--- config.mk ---
export PLATFORM = asap7
export DESIGN_NAME = mem_port_arbiter
export DESIGN_NICKNAME = d
export VERILOG_FILES = /design/src/rtl/cpu_mem_pkg.sv /design/src/rtl/mem_arb_timeout.sv /design/src/rtl/mem_port_arbiter.sv
export SDC_FILE = /design/constraint.sdc
export NUM_CORES = 1
export LEC_CHECK = 0
export ABC_AREA = 1
export BUFFER_PORTS_ARGS = -buffer_cell BUFx3_ASAP7_75t_R
export CORE_ASPECT_RATIO = 1.2
export CORE_MARGIN = 1
export CORE_UTILIZATION = 34
export CORNER = TC
export DETAILED_ROUTE_END_ITERATION = 6
export GPL_TIMING_DRIVEN = 0
export PLACE_DENSITY = 0.65
export SYNTH_ARGS = -nofsm -noshare
export SYNTH_HDL_FRONTEND = slang
export SYNTH_HIERARCHICAL = 1
export SYNTH_MINIMUM_KEEP_SIZE = 0
export SYNTH_SLANG_ARGS = --single-unit
--- constraint.sdc ---
# times in ps, capacitances in fF
create_clock -name clk -period 243 [get_ports clk]
set_input_delay 24.3 -clock clk [delete_from_list [all_inputs] [get_ports clk]]
set_output_delay 24.3 -clock clk [all_outputs]
set_load 0.5 [all_outputs]
--- src/rtl/cpu_mem_pkg.sv ---
// cpu_mem_pkg: shared types for the unified memory port arbiter.
// Holds arbiter state encoding, data_size codes and the default data width.
// Imported by mem_port_arbiter and mem_arb_timeout.
package cpu_mem_pkg;

    localparam int DATA_W_DEF = 32;

    typedef enum logic [1:0] {
        IDLE   = 2'd0,
        IF_ACC = 2'd1,
        DM_ACC = 2'd2
    } arb_state_t;

    typedef enum logic [1:0] {
        SIZE_WORD = 2'b00,
        SIZE_BYTE = 2'b01,
        SIZE_HALF = 2'b10
    } data_size_t;

endpackage

--- src/rtl/mem_arb_timeout.sv ---
// mem_arb_timeout: watchdog for one memory access; expire fires on the cycle that would reach TIMEOUT.
// Ports: clk/reset; clear (held while arbiter idle, so counter is 0 on access entry); run (in access, no ready).
// Latency: expire is combinational; arbiter registers it, so the abort ack lands TIMEOUT cycles after entry.
module mem_arb_timeout
    import cpu_mem_pkg::*;
#(
    parameter int TIMEOUT = 16
) (
    input  logic clk,
    input  logic reset,
    input  logic clear,
    input  logic run,
    output logic expire
);
    localparam int CW = $clog2(TIMEOUT + 1);
    localparam logic [CW-1:0] LAST = CW'(TIMEOUT - 1);

    logic [CW-1:0] cnt;

    // cnt counts waited cycles; when cnt==TIMEOUT-1 and still no ready, this cycle makes TIMEOUT.
    assign expire = run && (cnt == LAST);

    always_ff @(posedge clk or posedge reset) begin
        if (reset) begin
            cnt <= '0;
        end else if (clear) begin
            cnt <= '0;
        end else if (run) begin
            cnt <= cnt + CW'(1);
        end
    end

endmodule

--- src/rtl/mem_port_arbiter.sv ---
// mem_port_arbiter: shares one memory port between instruction fetch (if_*) and data access (dm_*).
// Ports: clk/reset; if_*/dm_* requester handshakes with stall outputs; mem_* unified memory port.
// Latency >= 2 cycles request->ack; requesters see stall until their ack. MEM_ARB_TIMEOUT_EN adds abort watchdog.
module mem_port_arbiter
    import cpu_mem_pkg::*;
#(
    parameter int DATA_W     = DATA_W_DEF,
    parameter int STARVE_MAX = 4,
    parameter int TIMEOUT    = 16
) (
    input  logic              clk,
    input  logic              reset,
    input  logic              if_req,
    input  logic [DATA_W-1:0] if_addr,
    output logic [DATA_W-1:0] if_rdata,
    output logic              if_ack,
    output logic              if_stall,
    input  logic              dm_req,
    input  logic              dm_we,
    input  logic [1:0]        dm_size,
    input  logic [DATA_W-1:0] dm_addr,
    input  logic [DATA_W-1:0] dm_wdata,
    output logic [DATA_W-1:0] dm_rdata,
    output logic              dm_ack,
    output logic              dm_stall,
    output logic              mem_en,
    output logic              mem_we,
    output logic [1:0]        mem_size,
    output logic [DATA_W-1:0] mem_addr,
    output logic [DATA_W-1:0] mem_wdata,
    input  logic [DATA_W-1:0] mem_rdata,
    input  logic              mem_ready,
    output logic              mem_err
);
    localparam logic [3:0] STARVE_LIM = 4'(STARVE_MAX);

    arb_state_t state;
    logic [3:0] starve_cnt;
    logic       arb_open;
    logic       dm_wins;
    logic       if_wins;
    logic       expire;

    // No grant in a cycle carrying an ack: the completing requester gets one cycle to present its
    // next request before the other side is considered, which is what lets back-to-back data
    // accesses accumulate starve_cnt against a pending fetch.
    assign arb_open = (state == IDLE) && !if_ack && !dm_ack;
    // Data wins until starve_cnt hits the limit; the limit only bites while a fetch is waiting.
    assign dm_wins  = arb_open && dm_req && ((starve_cnt < STARVE_LIM) || !if_req);
    assign if_wins  = arb_open && if_req && !dm_wins;

    assign if_stall = if_req && !if_ack;
    assign dm_stall = dm_req && !dm_ack;

    always_comb begin
        mem_we    = 1'b0;
        mem_size  = 2'b00;
        mem_addr  = '0;
        mem_wdata = '0;
        case (state)
            IF_ACC: begin
                mem_size = SIZE_WORD;
                mem_addr = if_addr;
            end
            DM_ACC: begin
                mem_we    = dm_we;
                mem_size  = dm_size;
                mem_addr  = dm_addr;
                mem_wdata = dm_wdata;
            end
            default: ;
        endcase
    end

`ifdef MEM_ARB_TIMEOUT_EN
    mem_arb_timeout #(.TIMEOUT(TIMEOUT)) u_timeout (
        .clk    (clk),
        .reset  (reset),
        .clear  (state == IDLE),
        .run    ((state != IDLE) && !mem_ready),
        .expire (expire)
    );
`else
    assign expire = 1'b0;
    wire unused_timeout = (TIMEOUT != 0);
`endif

    always_ff @(posedge clk or posedge reset) begin
        if (reset) begin
            state      <= IDLE;
            starve_cnt <= 4'd0;
            if_ack     <= 1'b0;
            dm_ack     <= 1'b0;
            if_rdata   <= '0;
            dm_rdata   <= '0;
            mem_en     <= 1'b0;
            mem_err    <= 1'b0;
        end else begin
            if_ack  <= 1'b0;
            dm_ack  <= 1'b0;
            mem_err <= 1'b0;
            case (state)
                IDLE: begin
                    if (dm_wins) begin
                        state      <= DM_ACC;
                        mem_en     <= 1'b1;
                        starve_cnt <= if_req ? starve_cnt + 4'd1 : 4'd0;
                    end else if (if_wins) begin
                        state      <= IF_ACC;
                        mem_en     <= 1'b1;
                        starve_cnt <= 4'd0;
                    end
                end
                IF_ACC: begin
                    if (mem_ready || expire) begin
                        state    <= IDLE;
                        mem_en   <= 1'b0;
                        if_ack   <= 1'b1;
                        if_rdata <= mem_ready ? mem_rdata : '0;
                        mem_err  <= !mem_ready;
                    end
                end
                DM_ACC: begin
                    if (mem_ready || expire) begin
                        state    <= IDLE;
                        mem_en   <= 1'b0;
                        dm_ack   <= 1'b1;
                        dm_rdata <= (mem_ready && !dm_we) ? mem_rdata : '0;
                        mem_err  <= !mem_ready;
                    end
                end
                default: begin
                    state  <= IDLE;
                    mem_en <= 1'b0;
                end
            endcase
        end
    end

endmodule

Word-level counts from Yosys, hierarchy flattened
Index checks and enable logic that the tools add are counted.

Reductions and logical operators: 23. $lt $le $gt $ge: 1. Add/subtract/negate cells: 1. Muxes and demuxes: 21. Eq/ne operators: 4.

Operators by type and width (number): $mux W32 (2); $pmux W32 S2 (1); $mux W4 (3); $logic_and A1 B1 Y1 (9); $mux W1 (9); $mux W2 (4); $reduce_and A2 Y1 (4); $logic_not A1 Y1 (6); $add A4 B1 Y4 const B (1); $lt A4 B3 Y1 const B (1); $pmux W2 S2 (1); $ne A3 B3 Y1 const B (1); $eq A2 B1 Y1 const B (1); $eq A2 B2 Y1 const B (1); $logic_not A2 Y1 (1); $ne A2 B1 Y1 const B (1); $pmux W1 S2 (1); $reduce_bool A2 Y1 (1); $reduce_or A2 Y1 (1); $logic_or A1 B1 Y1 (1).

Word-level logic and storage cells: 58. Bits of input ports: 136. Bits in registers: 74. Output and inout port bits: 137.

Logic depth before layout (Yosys ltp)
Gate-level depths: netlist of the first run.

Depth in word-level cells: 10. Gate-level depth with buffers: 6. Mapped depth without buffers: 5.

Worst setup path before layout of the first run
OpenSTA, ideal clock, no wires.

Path kind: register -> output. Start: reg state[1]. End: out mem_addr[10]. Setup slack: 22.4 ps. Buffers on the path: 2. Data required time: 218.7 ps. Arrival time: 196.3 ps. Stages on the path, launching flop included: 6. Cell sequence: DFFASRHQNx1 -> INVx2 -> BUFx4f -> NOR2x2 -> BUFx2 -> AO22x2.

Word-level cells in the longest chain between the ends: 2. Elaborated cells on any way between the ends: 3. Classes of those cells: eq/ne (2); mux (1).

RTL lines: from (decl) (RTL line mem_port_arbiter.sv:37) `arb_state_t state;`; from (signal assigned) (RTL line mem_port_arbiter.sv:90) `state <= IDLE;`; from (signal assigned) (RTL line mem_port_arbiter.sv:105) `state <= DM_ACC;`; from (signal assigned) (RTL line mem_port_arbiter.sv:109) `state <= IF_ACC;`; $eq A2 B2 Y1 or $eq A2 B1 Y1 (tied branches) (RTL line mem_port_arbiter.sv:60) `case (state)`; $pmux W32 S2 (*) (RTL line mem_port_arbiter.sv:60); to (decl) (RTL line mem_port_arbiter.sv:29) `output logic [DATA_W-1:0] mem_addr,`.

Every way passes the cells marked *; elsewhere a longest branch is shown, timed or not.

Worst setup path in the final report of the first run
Start: reg state[1]. End: out mem_addr[16].

Same word-level chain as after synthesis.

==> results of run 1 <==
## flip-flops by register name (all words and copies together) (netlist names)
name,flops
dm_rdata,32
if_rdata,32
starve_cnt,3
state,2
dm_ack,1
if_ack,1
mem_en,1
## logic make-up after synthesis
kind of cell	share of synthesized area, %
AND/OR/NAND/NOR	21.57
other	0.1418
adder cells (fa/ha/maj)	0.2127
AO/OA/AOI/OAI	21.53
buffers and inverters	11.79
XOR/XNOR	0.5198
flip-flops	44.23
## cells in the final DEF, fill, tap and decap left out, types with 4 or more instances in the layout
cell type	instances
NAND2x1_ASAP7_75t_R	68
BUFx6f_ASAP7_75t_R	11
BUFx2_ASAP7_75t_R	80
BUFx3_ASAP7_75t_R	289
INVx1_ASAP7_75t_R	74
BUFx10_ASAP7_75t_R	4
NOR2x1_ASAP7_75t_R	36
AND2x2_ASAP7_75t_R	4
AO22x2_ASAP7_75t_R	30
OAI21x1_ASAP7_75t_R	40
DFFASRHQNx1_ASAP7_75t_R	72
TIEHIx1_ASAP7_75t_R	72
BUFx4_ASAP7_75t_R	9
AOI21x1_ASAP7_75t_R	33
BUFx12f_ASAP7_75t_R	10
AND3x1_ASAP7_75t_R	35
## routing by layer
metal  GRT usage (%)  wire [um]  vias up
M6                 0          0        0
M4             4.409        242       89
M5             2.718         73        0
M7                 0          0        -
M2             20.34        701     3051
M1                 -          -     2211
M3             20.40        949      421
## Yosys cell counts
cell type / count / share of area (%)
AND2x2_ASAP7_75t_R: 4 / 0.57
AND3x1_ASAP7_75t_R: 35 / 5.0
AND3x4_ASAP7_75t_R: 2 / 0.66
AO22x1_ASAP7_75t_R: 3 / 0.64
AO22x2_ASAP7_75t_R: 30 / 7.1
AOI21x1_ASAP7_75t_R: 33 / 6.2
BUFx12f_ASAP7_75t_R: 6 / 2.6
BUFx2_ASAP7_75t_R: 16 / 1.9
BUFx3_ASAP7_75t_R: 3 / 0.43
BUFx4f_ASAP7_75t_R: 5 / 0.95
BUFx6f_ASAP7_75t_R: 2 / 0.47
DFFASRHQNx1_ASAP7_75t_R: 72 / 44
INVx1_ASAP7_75t_R: 75 / 5.3
INVx2_ASAP7_75t_R: 2 / 0.19
MAJx2_ASAP7_75t_R: 1 / 0.21
NAND2x1_ASAP7_75t_R: 68 / 9.6
NAND3x1_ASAP7_75t_R: 1 / 0.26
NOR2x1_ASAP7_75t_R: 36 / 5.1
NOR2x2_ASAP7_75t_R: 1 / 0.24
OAI21x1_ASAP7_75t_R: 40 / 7.6
OR3x1_ASAP7_75t_R: 1 / 0.14
TIEHIx1_ASAP7_75t_R: 1 / 0.071
TIELOx1_ASAP7_75t_R: 1 / 0.071
XNOR2x2_ASAP7_75t_R: 1 / 0.26
XOR2x2_ASAP7_75t_R: 1 / 0.26
## timing repair
item | 4_1_cts | 5_1_grt
setup endpoints to repair | 67 | 87
gates resized for setup | 22 | 15
cloned | 5 | 3
hold buffers | 70 | 1
endpoints found under the hold margin | 77 | 1
setup buffers | 7 | 5
pin swaps | 23 | 4
## through the flow
| stage | util [%] | instance area [sq um] | hold slack [ps] |
|---|---|---|---|
| 6_report | 57.44 | 102.7 | 2.950 |
| 5_1_grt | 57.44 | 102.7 | 0.4287 |
| 4_1_cts | 56.56 | 101.1 | 0.5242 |
| 3_5_place_dp | 51.66 | 92.32 | 39.32 |
| 3_3_place_gp | 51.29 | 91.66 | 49.81 |
| 2_1_floorplan | - | 64.81 | 31.04 |
## area by class of cell
cell class | count | share of cell area, %
clock buffer | 14 | 1.861
tie | 73 | 3.110
sequential | 72 | 26.59
timing repair buffer | 363 | 30.98
buffer | 32 | 4.417
inverter | 77 | 3.323
clock inverter | 2 | 0.1704
tap | 108 | 3.068
multi-input combinational | 258 | 26.49
## worst max-delay path, cell delays in order, from the launching register on
cell,delay [ps]
DFFASRHQNx1_ASAP7_75t_R,68
INVx2_ASAP7_75t_R,15
BUFx6f_ASAP7_75t_R,22
NOR2x2_ASAP7_75t_R,20
BUFx6f_ASAP7_75t_R,26
AO22x2_ASAP7_75t_R,26
BUFx3_ASAP7_75t_R,18
## power breakdown
| part | total [W] | switching [W] | internal [W] |
|---|---|---|---|
| clock | 0.000279 | 0.000126 | 0.000153 |
| sequential | 0.000698 | 0.0000978 | 0.000601 |
| combinational | 0.00137 | 0.000599 | 0.000769 |
## worst max-delay path by stage
stage                               to  cells past startpoint
3_5_place_dp              mem_addr[16]                      6
2_1_floorplan             mem_addr[10]                      5
5_1_grt                   mem_addr[27]                      6
6_report                  mem_addr[16]                      6
3_3_place_gp   dm_rdata[2]$_DFFE_PP0P_                      2
4_1_cts                    mem_addr[4]                      6
==> implementation parameters, run 1 <==
Parameter                              Value

Critical path
  Reg2reg setup slack ... 6 ps
  Launch point of the worst path ... state[1]$_DFFE_PP0P_
  Worst Setup Path Type ... reg2out
  Depth of the worst register-to-register path ... 7
  Setup crit end kind ... output port
  Launching point of the worst reg2reg path ... state[0]$_DFFE_PP0P_
  Required time worst endpoint ... 219 ps
  Critical path fanouts, max ... 6
  Destination of the worst register-to-register timing path ... dm_rdata[14]$_DFFE_PP0P_
  Critical Path Start Type ... flip-flop
  Data arrival time of the critical path ... 259 ps

Global routing
  Pin count of the biggest net entering global routing ... 32
  First-pass GRT wire length ... 3022 um
  Total congestion overflow after global routing ... 0
  Aggregate global-route resource usage ... 9.812%
  Number of global-route vias before repair ... 5790

Drt
  Average routed wire per standard cell ... 1.968 um
  Total Routed Length ... 1966 um
  Ratio of routed vias to standard cells ... 5.778
  Routed Antenna Nets ... 0
  Post-route DRC ... 0
  Number of violations reported at the end of detailed-routing iteration 0 ... 117
  Total via count after detailed routing ... 5772
  Iteration count of the initial detailed-routing pass ... 2

Timing
  Maximum clock rate ... 3.535 GHz
  Unrepaired setup endpoints after global routing ... yes
  Period utilisation layout ... 116.4%
  Final Hold Violating Endpoints ... 0
  Tmin final ... 282.9 ps
  Actual transition at the worst max-transition pin ... 69.49 ps
  Number of max-slew violations in the final report ... 0
  Worst slew margin ... 78.29%
  Fin worst setup slack ... -39.90 ps
  Total negative slack ... -2194 ps
  Setup violators final ... 67
  Max Clock Skew ... 3.885 ps

Flow run
  Max cap viols ... 0

Clock network
  Number of buffers inserted during clock tree synthesis ... 9
  Root buffer cell ... BUFx4_ASAP7_75t_R
  Clock latency reported for the late side of the worst-skew pair ... 62 ps
  Count of clock tree sinks ... 72
  Max Buffers Root-to-Sink ... 2
  TritonCTS clock tree ... done
  Depth of the CTS H-tree ... 3
  Clock transition at the register clock pins on the worst setup and hold paths after CTS ... 22 ps

Logic synthesis
  Post-Synthesis Cells ... 440
  Synthesized area ... 61.70 sq um
  Total number of yosys warnings ... 32
  Mean instance size in the synthesized netlist ... 0.1402 sq um
  Count of distinct cell types in the synthesized netlist ... 25
  Register area share after synthesis ... 44.23%
  Total of flip-flops plus latches after synthesis ... 72

Placed design
  Placer Congestion ... 0.6224
  Placed Cells incl. Taps ... 892
  Setup Slack @ Placement ... -14.38 ps
  HPWL after detailed placement ... 1537 um
  Port-buffer cells ... 271

Final layout
  Antenna cells ... 0
  Layout area overhead ... 66.37%
  Sequential cell area ... 27.29 sq um
  Combined area of the multi-input logic cells ... 27.19 sq um
  Share of final-layout standard cells stronger than drive strength 1 ... 51.07%
  Final Net Count ... 1022
  Count of fill cells added during filler insertion ... 920
  Non-filler instance count after layout ... 999

Worst hold path
  WHS Endpoint ... starve_cnt[2]$_DFFE_PP0P_
  Worst Min Path Start ... if_req
  HP Class ... in2reg
  WHS Path Cells ... 3

Power and ir drop
  Post-layout power ... 0.002346 W
  Worst vdd ir ... 5214 uV
  Power per cell area ... 22850 nW/um^2
  Static power due to leakage ... 88.84 nW

Floorplanning
  Effective utilization at floorplan ... 34.52%
  Die Y-Extent ... 16.76 um
  Total Die Area ... 239.6 sq um
  DIE WIDTH ... 14.30 um
  Area inside the core boundary ... 178.7 sq um
  Standard-cell rows ... 54
  Total I/O pin count ... 273

Run status
  Result of the run ... finished, violations left
  Violated checks ... negative setup slack
No activity file was read; power rests on OpenSTA's default activity.
==> run 2, diff against run 1 <==
--- a/config.mk
+++ b/config.mk
@@ -18,4 +18,2 @@
 export SYNTH_HDL_FRONTEND = slang
-export SYNTH_HIERARCHICAL = 1
-export SYNTH_MINIMUM_KEEP_SIZE = 0
 export SYNTH_SLANG_ARGS = --single-unit
--- a/constraint.sdc
+++ b/constraint.sdc
@@ -4,2 +4,2 @@
 set_output_delay 24.3 -clock clk [all_outputs]
-set_load 0.5 [all_outputs]
+set_load 1 [all_outputs]
==> run 2 against run 1 <==
The flow still finishes with violations (negative setup slack). Global-route usage is the same. Synthesized area is the same. Critical path depth is the same. Total power grew 2.3%. Die area is the same. Cell count is the same. Count of clock-buffer cells in the layout is the same. Worst setup slack lost 0.17 ps. Final area is the same. Clock skew is the same. Sequential power is essentially flat.
==> implementation parameters, run 2 <==
Parameter                              Value

Final layout
  Antenna cells ... 0 (unchanged)
  Biggest registers after layout ... dm_rdata (32), if_rdata (32), starve_cnt (3)
  Most common library cell in the layout ignoring fill and taps ... BUFx3_ASAP7_75t_R
  Commonest cells after routing, fill and taps aside ... 289 x BUFx3_ASAP7_75t_R, 80 x BUFx2_ASAP7_75t_R, 74 x INVx1_ASAP7_75t_R
  Core occupancy in the finished layout ... 57.44% (unchanged)
  Summed area of non-filler cells in the final layout ... 102.7 sq um (unchanged)
  Final Net Count ... 1022 (unchanged)
  Non-filler instance count after layout ... 999 (unchanged)
  Share of final-layout standard cells stronger than drive strength 1 ... 51.07% (unchanged)
  Layout area overhead ... 66.37% (unchanged)

Floorplanning
  Die Y-Extent ... 16.76 um (unchanged)
  Total Die Area ... 239.6 sq um (unchanged)
  DIE WIDTH ... 14.30 um (unchanged)
  Area inside the core boundary ... 178.7 sq um (unchanged)
  Effective utilization at floorplan ... 34.52% (unchanged)
  Total I/O pin count ... 273 (unchanged)
  Standard-cell rows ... 54 (unchanged)

Global routing
  Aggregate global-route resource usage ... 9.812% (unchanged)
  First-pass GRT wire length ... 3022 um (unchanged)
  Global-route layer with the greatest usage ... M3
  Total congestion overflow after global routing ... 0 (unchanged)
  GRT M3 Usage ... 20.40% (unchanged)
  M2 track utilization from global routing ... 20.34% (unchanged)
  Pin count of the biggest net entering global routing ... 32 (unchanged)
  M4 usage ... 4.409% (unchanged)
  Number of global-route vias before repair ... 5790 (unchanged)

Power and ir drop
  Power per cell area ... 23380 nW/um^2 (+2.3%)
  Share of total power in the clock network ... 11.6% (-0.3 points)
  Cell internal pwr ... 0.001525 W (+0.17%)
  Worst vdd ir ... 5242 uV (+0.54%)
  Net switching share of the total power ... 36.44% (+1.4 points)
  Relative contribution of sequential cells to total power ... 29.1% (-0.7 points)
  Portion of total power attributed to combinational logic ... 59.3% (+1.0 points)
  Switching power summed over all nets ... 0.0008747 W (+6.2%)
  Static power due to leakage ... 88.84 nW (unchanged)

Timing
  Actual transition at the worst max-transition pin ... 69.49 ps (unchanged)
  Fin worst setup slack ... -40.08 ps (-0.1739 ps)
  Unrepaired setup endpoints after global routing ... yes
  Period utilisation layout ... 116.5% (about the same)
  Setup violators final ... 67 (unchanged)
  Max Clock Skew ... 3.885 ps (unchanged)
  Worst slew margin ... 78.29% (unchanged)
  Final Hold Violating Endpoints ... 0 (unchanged)
  Tmin final ... 283.1 ps (+0.1739 ps)
  Number of max-slew violations in the final report ... 0 (unchanged)
  Hold WS ... 2.949 ps (-0.0005600 ps)
  Maximum clock rate ... 3.533 GHz (about the same)

Drt
  Routed Antenna Nets ... 0 (unchanged)
  Iteration count of the initial detailed-routing pass ... 3 (+1)
  Total Routed Length ... 1963 um (-0.15%)
  Average routed wire per standard cell ... 1.965 um (-0.15%)
  Ratio of routed vias to standard cells ... 5.774 (about the same)
  Post-route DRC ... 0 (unchanged)
  Number of violations reported at the end of detailed-routing iteration 0 ... 116 (-0.85%)
  Total via count after detailed routing ... 5768 (-0.069%)

Logic synthesis
  Mean instance size in the synthesized netlist ... 0.1402 sq um (unchanged)
  Synthesized area ... 61.70 sq um (unchanged)
  Library cell with the largest summed area after synthesis ... DFFASRHQNx1_ASAP7_75t_R
  Register area share after synthesis ... 44.23% (unchanged)
  Total number of yosys warnings ... 1 (-97%)
  Top cells by area, synth ... DFFASRHQNx1_ASAP7_75t_R 44%, NAND2x1_ASAP7_75t_R 9.6%, OAI21x1_ASAP7_75t_R 7.6%, AO22x2_ASAP7_75t_R 7.1%, AOI21x1_ASAP7_75t_R 6.2%
  Top post-synthesis cells by count ... 75 x INVx1_ASAP7_75t_R, 72 x DFFASRHQNx1_ASAP7_75t_R, 68 x NAND2x1_ASAP7_75t_R, 40 x OAI21x1_ASAP7_75t_R, 36 x NOR2x1_ASAP7_75t_R
  Count of distinct cell types in the synthesized netlist ... 25 (unchanged)
  Fraction of synthesis flops using an asynchronous set or reset pin ... 100.0% (unchanged)
  Post-Synthesis Cells ... 440 (unchanged)
  Most common cell in the synthesized netlist ... INVx1_ASAP7_75t_R
  Total of flip-flops plus latches after synthesis ... 72 (unchanged)
  Area share of the largest cell type after synthesis ... 44.23% (unchanged)
  Commonest register cell after synthesis ... DFFASRHQNx1_ASAP7_75t_R

Clock network
  Depth of the CTS H-tree ... 3 (unchanged)
  Root buffer cell ... BUFx4_ASAP7_75t_R
  Count of clock tree sinks ... 72 (unchanged)
  TritonCTS clock tree ... done
  Clock transition at the register clock pins on the worst setup and hold paths after CTS ... 22 ps (about the same)
  Max Buffers Root-to-Sink ... 2 (unchanged)
  Number of buffers inserted during clock tree synthesis ... 9 (unchanged)
  Clock latency reported for the late side of the worst-skew pair ... 62 ps (about the same)

Critical path
  Data arrival time of the critical path ... 259 ps (about the same)
  Setup crit end kind ... output port
  Worst Setup Path Type ... reg2out
  Critical path fanouts, max ... 6 (unchanged)
  Required time worst endpoint ... 219 ps (about the same)
  Critical Path Start Type ... flip-flop

Placed design
  Setup Slack @ Placement ... -15.19 ps (-0.8031 ps)
  Port-buffer cells ... 271 (unchanged)
  Placer Congestion ... 0.6224 (unchanged)
  HPWL after detailed placement ... 1537 um (unchanged)
  Placed Area ... 92.32 sq um (unchanged)
  Placed Cells incl. Taps ... 892 (unchanged)

Run status
  Result of the run ... finished, violations left
  Violated checks ... negative setup slack

Flow run
  Max cap viols ... 0 (unchanged)

Worst hold path
  HP Class ... in2reg
run 2: per-stage QoR:
stage / setup TNS, ps / power [W]
global route: -2930 / 0.002497
detailed placement: -403.5 / 0.002021
floorplan: 0 / 0.001459
CTS: -2365 / 0.002383
global placement: -2671 / 0.002002
finish: -2225 / 0.002400
run 2: repair_timing:
item	in CTS	in global routing
hold endpoints to repair	77	1
hold buffers	70	1
resized for setup	22	15
cloned	5	3
setup buffers	7	5
pin swaps	22	5
endpoints found under the setup margin	67	87
run 2: power groups by stage:
stage	Sequential [W]	Clock, W	Combinational [W]
floorplan	0.000703	0	0.000756
global placement	0.000714	0	0.00129
detailed placement	0.000716	0	0.00130
CTS	0.000700	0.000281	0.00140
global route	0.000709	0.000293	0.00149
finish	0.000698	0.000279	0.00142
run 2: per-layer routing:
layer,wire length (um),vias to the layer above
M3,946,424
M5,71,0
M4,246,87
M2,699,3046
M7,0,-
M6,0,0
M1,-,2211
run 2: area by class of cell:
| type | count | area (sq um) |
|---|---|---|
| Buffer | 32 | 4.534 |
| Clock buffer | 14 | 1.910 |
| Clock inverter | 2 | 0.1750 |
| Fill cell | 920 | 76.06 |
| Inverter | 77 | 3.412 |
| Multi-Input combinational cell | 258 | 27.19 |
| Sequential cell | 72 | 27.29 |
| Tap cell | 108 | 3.149 |
| Tie cell | 73 | 3.193 |
| Timing Repair Buffer | 363 | 31.80 |
run 2: worst max-delay path, stage by stage, from the launching register on:
cell	delay [ps]
DFFASRHQNx1_ASAP7_75t_R	68
INVx2_ASAP7_75t_R	15
BUFx6f_ASAP7_75t_R	22
NOR2x2_ASAP7_75t_R	20
BUFx6f_ASAP7_75t_R	26
AO22x2_ASAP7_75t_R	26
BUFx3_ASAP7_75t_R	18
run 2: kinds of logic after synthesis:
family | count (synthesis) | synth area share, %
AO/OA/AOI/OAI | 106 | 21.53
XOR/XNOR | 2 | 0.5198
adder cells (fa/ha/maj) | 1 | 0.2127
buffers and inverters | 109 | 11.79
flip-flops | 72 | 44.23
other | 2 | 0.1418
AND/OR/NAND/NOR | 148 | 21.57
run 2: worst paths after layout:
kind                                          from                         to  slack [ps]  cells after the start
min in group asynchronous                    reset   if_rdata[17]$_DFFE_PP0P_           3                      4
min reg2reg                if_rdata[0]$_DFFE_PP0P_    if_rdata[0]$_DFFE_PP0P_          55                      1
max in group asynchronous                    reset   if_rdata[28]$_DFFE_PP0P_         167                      5
min                                         if_req  starve_cnt[2]$_DFFE_PP0P_           3                      3
max reg2reg                   state[0]$_DFFE_PP0P_   dm_rdata[14]$_DFFE_PP0P_           6                      7
max                           state[1]$_DFFE_PP0P_               mem_addr[16]         -40                      6
==> run 3, diff against run 2 <==
- CELL_PAD_IN_SITES_DETAIL_PLACEMENT: unset -> 1
- CELL_PAD_IN_SITES_GLOBAL_PLACEMENT: unset -> 1
- PLACE_DENSITY: 0.65 -> 0.82
==> run 3 against run 2 <==
The run still ends with negative setup slack unresolved. Total power fell by 0.69%. Sequential share of layout area up 0.091 points. Worst setup slack worse by 1.3 ps. Critical path depth did not move. Via count is 1.3% higher. Utilization down 0.20 points. Cell count grew 0.50%. Register-to-register slack got worse by 12 ps. Critical endpoint is now mem_addr[27]. Largest cell class unchanged. Highest routed layer unchanged.
==> implementation parameters, run 3 (synthesized netlist as in run 2, its figures left out) <==
Parameter                              Value

Run status
  Result of the run ... finished, violations left
  Violated checks ... negative setup slack

Timing
  Tmin final ... 284.4 ps (+1.331 ps)
  Worst slew margin ... 77.40% (-0.89 points)
  Max Clock Skew ... 4.001 ps (+0.1165 ps)
  Final Hold Violating Endpoints ... 0 (unchanged)
  Maximum clock rate ... 3.516 GHz (-0.47%)
  Number of max-slew violations in the final report ... 0 (unchanged)
  Period utilisation layout ... 117.0% (+0.55 points)
  Unrepaired setup endpoints after global routing ... yes
  Fin worst setup slack ... -41.41 ps (-1.331 ps)
  Setup violators final ... 92 (+37%)
  Actual transition at the worst max-transition pin ... 72.33 ps (+2.847 ps)
  Hold WS ... 3.040 ps (+0.09058 ps)

Floorplanning
  DIE WIDTH ... 14.30 um (unchanged)
  Total I/O pin count ... 273 (unchanged)
  Area inside the core boundary ... 178.7 sq um (unchanged)
  Total Die Area ... 239.6 sq um (unchanged)
  Standard-cell rows ... 54 (unchanged)
  Effective utilization at floorplan ... 34.52% (unchanged)
  Die Y-Extent ... 16.76 um (unchanged)

Drt
  Iteration count of the initial detailed-routing pass ... 4 (+1)
  Post-route DRC ... 0 (unchanged)
  Routed Antenna Nets ... 0 (unchanged)
  Total via count after detailed routing ... 5842 (+1.3%)
  Ratio of routed vias to standard cells ... 5.819 (+0.78%)
  Number of violations reported at the end of detailed-routing iteration 0 ... 122 (+5.2%)
  Total Routed Length ... 2169 um (+10%)
  Average routed wire per standard cell ... 2.160 um (+9.9%)

Final layout
  Commonest cells after routing, fill and taps aside ... 289 x BUFx3_ASAP7_75t_R, 89 x BUFx2_ASAP7_75t_R, 74 x INVx1_ASAP7_75t_R
  Most common library cell in the layout ignoring fill and taps ... BUFx3_ASAP7_75t_R
  Share of final-layout standard cells stronger than drive strength 1 ... 51.67% (+0.61 points)
  Final Net Count ... 1028 (+0.59%)
  Biggest registers after layout ... dm_rdata (32), if_rdata (32), starve_cnt (3)
  Antenna cells ... 0 (unchanged)
  Summed area of non-filler cells in the final layout ... 102.3 sq um (-0.34%)
  Layout area overhead ... 65.81%

Critical path
  Launch point of the worst path ... state[0]$_DFFE_PP0P_
  Worst Setup Path Type ... reg2out
  Reg2reg setup slack ... -5 ps (-12 ps)
  Setup crit end kind ... output port
  Critical Path Start Type ... flip-flop
  Crit path largest cell delay ... 68 ps (about the same)
  Launching point of the worst reg2reg path ... state[0]$_DFFE_PP0P_
  Required time worst endpoint ... 219 ps (about the same)
  Standard cell with the maximum stage delay on the critical path ... DFFASRHQNx1_ASAP7_75t_R
  Data arrival time of the critical path ... 260 ps (about the same)
  Critical path fanouts, max ... 10 (+4)
  CP Cell Sequence ... BUFx3 -> BUFx6f -> NOR2x2 -> BUFx6f -> AO22x2 -> BUFx3

Power and ir drop
  Static power due to leakage ... 86.74 nW (-2.4%)
  Post-layout power ... 0.002384 W (-0.69%)
  Worst vdd ir ... 4226 uV (-19%)
  Power per cell area ... 23300 nW/um^2 (-0.35%)

Placed design
  HPWL after detailed placement ... 1659 um (+7.9%)
  Port-buffer cells ... 271 (unchanged)
  Placed Area ... 92.32 sq um (unchanged)
  Placer Congestion ... 0.6748 (+8.4%)

Clock network
  Number of buffers inserted during clock tree synthesis ... 9 (unchanged)
  Clock transition at the register clock pins on the worst setup and hold paths after CTS ... 21 ps (about the same)
  TritonCTS clock tree ... done
  Root buffer cell ... BUFx4_ASAP7_75t_R
  Max Buffers Root-to-Sink ... 2 (unchanged)
  Clock latency reported for the late side of the worst-skew pair ... 62 ps (about the same)
  Count of clock tree sinks ... 72 (unchanged)
  Depth of the CTS H-tree ... 3 (unchanged)

Global routing
  Aggregate global-route resource usage ... 10.91% (+1.1 points)
  Total congestion overflow after global routing ... 0 (unchanged)
  Number of global-route vias before repair ... 5935 (+2.5%)
  First-pass GRT wire length ... 3321 um (+9.9%)
  Pin count of the biggest net entering global routing ... 33 (+3.1%)

Flow run
  Max cap viols ... 0 (unchanged)

Worst hold path
  Worst Min Path Start ... mem_rdata[12]
  HP Class ... in2reg
## run 3: metrics by stage
step	setup WS (ps)	instances	TNS [ps]	utilization [%]
3_3_place_gp	-35.39	890	-2624	51.29
5_1_grt	-55.15	1004	-3329	57.24
2_1_floorplan	21.21	511	0	-
6_report	-41.41	1004	-2287	57.24
3_5_place_dp	-13.27	892	-334.2	51.66
4_1_cts	-41.80	997	-2228	56.89
## run 3: worst paths after layout
path / endpoint / depth (start not counted)
worst max register to register: dm_rdata[26]$_DFFE_PP0P_ / 8
max in group asynchronous: starve_cnt[0]$_DFFE_PP0P_ / 5
min in group asynchronous: if_rdata[16]$_DFFE_PP0P_ / 4
worst min-delay path: dm_rdata[12]$_DFFE_PP0P_ / 4
worst min register to register: if_rdata[5]$_DFFE_PP0P_ / 1
worst max-delay path: mem_addr[27] / 6
## run 3: power breakdown
part           internal (W)  switching, W  leakage (nW)
clock network      0.000118      0.000119          2.08
registers          0.000601      0.000101          12.6
logic              0.000777      0.000666          72.1
total               0.00150      0.000887          86.7
## run 3: per-layer routing
layer	GRT usage [%]	share of wire, %	wire (um)
M7	0	0	0
M6	0	0	0
M5	2.701	3.2	69
M4	5.385	13	272
M3	22.82	49	1052
M2	22.32	36	774
## run 3: worst max-delay path, delay by kind of cell (launching register included)
kind | cells | cell delay [ps]
compound gates | 1 | 24
flops | 1 | 68
buf+inv | 4 | 90
simple gates | 1 | 17
## run 3: repair_timing
item | in CTS | in global routing
setup buffers | 12 | 2
pin swaps | 6 | 1
gates resized for setup | 32 | 3
hold endpoints to repair | 78 | 5
gates cloned | 2 | 0
hold buffers | 76 | 5
endpoints found under the setup margin | 67 | 71
## run 3: final cells by class
cell class	instances	area [sq um]
Inverter	77	3.412
Tap cell	108	3.149
Fill cell	1371	76.41
Clock inverter	2	0.1458
Buffer	32	4.607
Multi-Input combinational cell	257	27.18
Clock buffer	13	1.545
Timing Repair Buffer	370	31.78
Sequential cell	72	27.29
Tie cell	73	3.193
